[src/rtl/sync_gray_ptr.sv]
// sync_gray_ptr
//   Multi-stage synchroniser for a Gray-coded FIFO pointer entering the Clk
//   domain. The synchronised Gray value is converted to binary and registered.
//   upd pulses when the pointer moves. Each change between consecutive
//   synchronised samples is checked against the Gray invariant (at most one
//   bit may change). A violation raises err, sets err_sticky and bumps a
//   saturating counter. The pointer still follows the sampled value.
//
// Ports
//   Clk        destination-domain clock, rising edge
//   reset      asynchronous active-high reset
//   In         Gray pointer from the source domain (asynchronous to Clk)
//   err_clr    synchronous clear of err_sticky / err_cnt
//   Out_gray   synchronised Gray pointer (last sync stage)
//   Out_bin    registered binary form of Out_gray
//   upd        1-cycle pulse, Out_bin changed this cycle
//   err        1-cycle pulse, multi-bit jump seen this cycle
//   err_sticky latched violation flag
//   err_cnt    saturating violation count
module sync_gray_ptr #(
    parameter int             N         = 4,
    parameter int             STAGES    = 2,
    parameter logic [N-1:0]   RESET_VAL = '0,
    parameter int             ERR_W     = 4
) (
    input  logic             Clk,
    input  logic             reset,
    input  logic [N-1:0]     In,
    input  logic             err_clr,
    output logic [N-1:0]     Out_gray,
    output logic [N-1:0]     Out_bin,
    output logic             upd,
    output logic             err,
    output logic             err_sticky,
    output logic [ERR_W-1:0] err_cnt
);

    generate
        if (STAGES < 2) begin : g_bad_stages
            $error("sync_gray_ptr: STAGES must be >= 2");
        end
    endgenerate

    localparam logic [ERR_W-1:0] CNT_MAX = '1;

    function automatic logic [N-1:0] gray2bin(input logic [N-1:0] g);
        logic [N-1:0] b;
        b[N-1] = g[N-1];
        for (int i = N - 2; i >= 0; i--) begin
            b[i] = b[i+1] ^ g[i];
        end
        return b;
    endfunction

    // s[0] samples In directly; there is deliberately no input flop.
    logic [STAGES-1:0][N-1:0] s;
    logic [N-1:0]             g_q;
    logic [N-1:0]             diff;
    logic [N-1:0]             diff_m1;
    logic                     changed;
    logic                     multi;

    assign Out_gray = s[STAGES-1];

    // x & (x-1) clears the lowest set bit; anything left means >1 bit flipped.
    always_comb begin
        diff    = Out_gray ^ g_q;
        diff_m1 = diff - N'(1);
        changed = |diff;
        multi   = |(diff & diff_m1);
    end

    always_ff @(posedge Clk or posedge reset) begin
        if (reset) begin
            s       <= {STAGES{RESET_VAL}};
            g_q     <= RESET_VAL;
            Out_bin <= gray2bin(RESET_VAL);
            upd     <= 1'b0;
            err     <= 1'b0;
        end else begin
            s       <= {s[STAGES-2:0], In};
            g_q     <= Out_gray;
            Out_bin <= gray2bin(Out_gray);
            upd     <= changed;
            err     <= multi;
        end
    end

    // Bookkeeping follows the registered err pulse. A clear coinciding with a
    // pulse keeps that pulse: sticky stays set and the count restarts at 1.
    always_ff @(posedge Clk or posedge reset) begin
        if (reset) begin
            err_sticky <= 1'b0;
            err_cnt    <= '0;
        end else begin
            if (err)          err_sticky <= 1'b1;
            else if (err_clr) err_sticky <= 1'b0;

            if (err_clr)                    err_cnt <= err ? ERR_W'(1) : '0;
            else if (err && err_cnt != CNT_MAX) err_cnt <= err_cnt + ERR_W'(1);
        end
    end

endmodule

[config.mk]
export PLATFORM = asap7
export DESIGN_NAME = sync_gray_ptr
export DESIGN_NICKNAME = d
export VERILOG_FILES = /design/src/rtl/sync_gray_ptr.sv
export SDC_FILE = /design/constraint.sdc
export NUM_CORES = 1
export LEC_CHECK = 0
export ABC_AREA = 1
export BUFFER_PORTS_ARGS = -buffer_cell BUFx2_ASAP7_75t_R
export CORE_UTILIZATION = 50
export CORNER = TC
export DETAILED_ROUTE_END_ITERATION = 12
export GPL_TIMING_DRIVEN = 0
export HOLD_SLACK_MARGIN = 10.0
export PLACE_DENSITY = 0.77
export SLEW_MARGIN = 10
export SYNTH_ARGS = -nofsm -noshare
export SYNTH_HDL_FRONTEND = slang
export SYNTH_SLANG_ARGS = --single-unit
[constraint.sdc]
# times in ps, capacitances in fF
create_clock -name Clk -period 234 [get_ports Clk]
set_input_delay 0 -clock Clk [delete_from_list [all_inputs] [get_ports Clk]]
set_output_delay 0 -clock Clk [all_outputs]
set_load 2 [all_outputs]
==> key figures <==
Outcome
  – Run status: finished, final reports clean

Cells and area
  – Commonest non-fill, non-tap cell in the layout: BUFx2
  – Diode count: 0
  – Proportion of layout cells with a drive suffix above 1: 0.408
  – Post-Layout Inst Area: roughly 20 um^2
  – Most frequent cells in the layout: BUFx2 (49), DFFASRHQNx1 (22), TIEHIx1 (22), INVx1 (20), NOR2x1 (10)
  – Final core utilization: 0.724
  – Filler cell count in the final layout: 150
  – Fin nets: 165
  – Area Overhead vs Synth: 37.9%

Clock tree
  – H-tree Lvls: 1
  – CTS tree: done
  – Post-CTS Setup Bufs: 0
  – Clk slew on worst S/H paths: 36 ps
  – TritonCTS Buffers: 3
  – CTS max path bufs: 2
  – CTS root buf: BUFx2
  – Post-CTS resize count: 0
  – Worst-skew pair later-pin latency: between 40 and 50 ps
  – CTS sink cnt: 22
  – Hold buffer count at cts: 20

Setup path
  – Crit path kind: register to output pin
  – CP max FO: 4
  – Startpoint class of the critical path: register
  – CP Data Arrival Time: roughly 220 ps
  – Endpoint class of the critical path: output pin
  – Worst path required time: around 230 ps

Route
  – Routed wire per std cell: around 1.1 um
  – Top sig layer: M5
  – DRT iter0 DRCs: 0
  – WL M4: 18 um
  – Drt total wl: approximately 210 um
  – Antenna Violating Nets Remaining: 0
  – Via count: a little over 900
  – DRT Pass-1 Iters: 1
  – DRT M2 WL: roughly 71 um
  – M3 wire len: 104 um
  – DR vias/cell: 4.70
  – DRC viols: 0

STA
  – Fin. max-slew vios: 0
  – Tmin final: 216 ps
  – Clk_skew: roughly 4.1 ps
  – Final hold violations: 0
  – Slew headroom: 0.446
  – Setup TNS: 0 ps
  – Fmax achieved: between 4000 and 5000 MHz
  – Worst slew pin tran: between 150 and 200 ps
  – RSZ-0062 raised after global routing: no
  – PnR worst setup slack: approximately 18 ps
  – Final period util: 0.924
  – Final setup fails: 0

Logic synthesis
  – Number of synthesized register bits: 22
  – Post-synthesis sequential area ratio: 0.585
  – Synthesized area: roughly 14 um^2
  – Largest cells by area after synthesis: DFFASRHQNx1 (58%), INVx1 (6.1%), NOR2x1 (6.1%)
  – Netlist cell types: 19
  – Post-synth top area share: 0.585
  – Synthesized area per cell: between 0.15 and 0.2 um^2
  – Gate count after technology mapping: 91
  – Warnings, synthesis: 1
  – Synth area leader: DFFASRHQNx1

Power and ir drop
  – Cell leakage power: between 10 and 15 nW
  – PD cells: ~12000 nW/um^2
  – Max VDD drop: 4.88 mV
  – Switch share: 0.333
  – P_int: 0.162 mW
  – Sequential power share: 0.462
  – Combinational cell fraction of total power: 0.291
  – Net Switching: between 0.08 and 0.09 mW
  – Clk pwr share: 0.247

Place
  – Place WS: between 30 and 40 ps
  – RePlAce Congestion: roughly 0.47
  – Placed Instance Area: 17.8 um^2
  – PortBufs: 21
  – HPWL Detailed: between 150 and 200 um

Floorplanning
  – Core area: ~27 um^2
  – Die height: between 7 and 8 um
  – Number of core rows: 19
  – Die ar.: ~54 um^2
  – Die W: roughly 7.3 um
  – I/O Pins: 22
  – Initial Utilization: 0.525

Global routing
  – Vias in the first global route: ~870
  – Largest net degree at the start of global routing: 23
  – First-pass GRT wire length: 344 um
  – All-Layer GR Usage: 0.0524
  – Residual overflow from global routing: 0

Run
  – Max Cap Viol: 0

Worst hold path
  – Hold/Removal Path Class: primary input to asynchronous set/reset pin
## power groups by stage
| stage | clock (mW) | sequential (mW) | combinational, mW |
|---|---|---|---|
| after CTS | 0.0607 | 0.112 | 0.0711 |
| after detailed placement | 0 | 0.115 | 0.0646 |
| after global routing | 0.0641 | 0.113 | 0.0746 |
| after global placement | 0 | 0.115 | 0.0636 |
| after floorplan | 0 | 0.114 | 0.0494 |
| final | 0.0600 | 0.112 | 0.0706 |
## metal layers
| layer | vias to the layer above | global-route usage |
|---|---|---|
| M1 | 370 | - |
| M2 | 498 | 0.0972 |
| M3 | 35 | 0.108 |
| M4 | 13 | 0.0250 |
| M5 | 0 | 0.0280 |
| M6 | 0 | 0 |
| M7 | - | 0 |
## kinds of logic after synthesis
group,share of synthesized area
AO/OA/AOI/OAI,0.101
AND/OR/NAND/NOR,0.148
XOR/XNOR,0.0675
other,0.00307
flip-flops,0.585
buffers and inverters,0.0951
## registers in the layout, summed over array words and instances, names as in the netlist
name	flops
Out_bin	4
Out_gray	4
err_cnt	4
s	4
g_q	3
err	1
err_sticky	1
upd	1
## stage by stage
step                hold slack [ps]  power, mW  std cells
floorplan                     -10.4      0.164        112
global placement               5.40      0.179        171
detailed placement             5.48      0.180        171
CTS                            10.3      0.244        195
global route                   11.0      0.252        195
finish                         7.27      0.243        195
## final cells by class
type                            instances  area (um^2)  area share
Buffer                                  5        0.365      0.0185
Clock buffer                            4        0.394      0.0200
Inverter                               22        0.991      0.0504
Multi-Input combinational cell         41         4.52       0.230
Sequential cell                        22         8.34       0.424
Tap cell                               38         1.11      0.0563
Tie cell                               22        0.962      0.0489
Timing Repair Buffer                   41         2.99       0.152
## worst paths after layout
kind | slack (ps) | end | cells after the start | from
worst max-delay path | 18 | Out_gray[1] | 3 | Out_gray[1]
worst min-delay path | 7 | upd | 3 | reset
worst max register to register | 28 | err_cnt[0] | 5 | err_cnt[1]
worst min register to register | 46 | Out_gray[0] | 1 | s[0]
max in group asynchronous | 193 | err_cnt[0] | 3 | reset
min in group Clk | 12 | err_cnt[2] | 5 | err_clr
## worst max-delay path, cell delays in order, from the launching register on
cell	delay, ps
DFFASRHQNx1	87
INVx1	35
BUFx2	26
BUFx2	20
## synthesized netlist by cell type
cell,count
OAI21x1,7
AND2x2,2
AOI21x1,3
INVx1,20
NAND2x1,5
BUFx2,5
XOR2x2,2
AO21x1,2
NOR2x2,1
INVx2,2
NOR2x1,10
NOR3x1,1
AND3x1,1
OA21x2,1
OR2x2,1
XNOR2x2,4
NAND2x2,1
TIEHIx1,1
DFFASRHQNx1,22
Power figures use the tool's default switching activity.
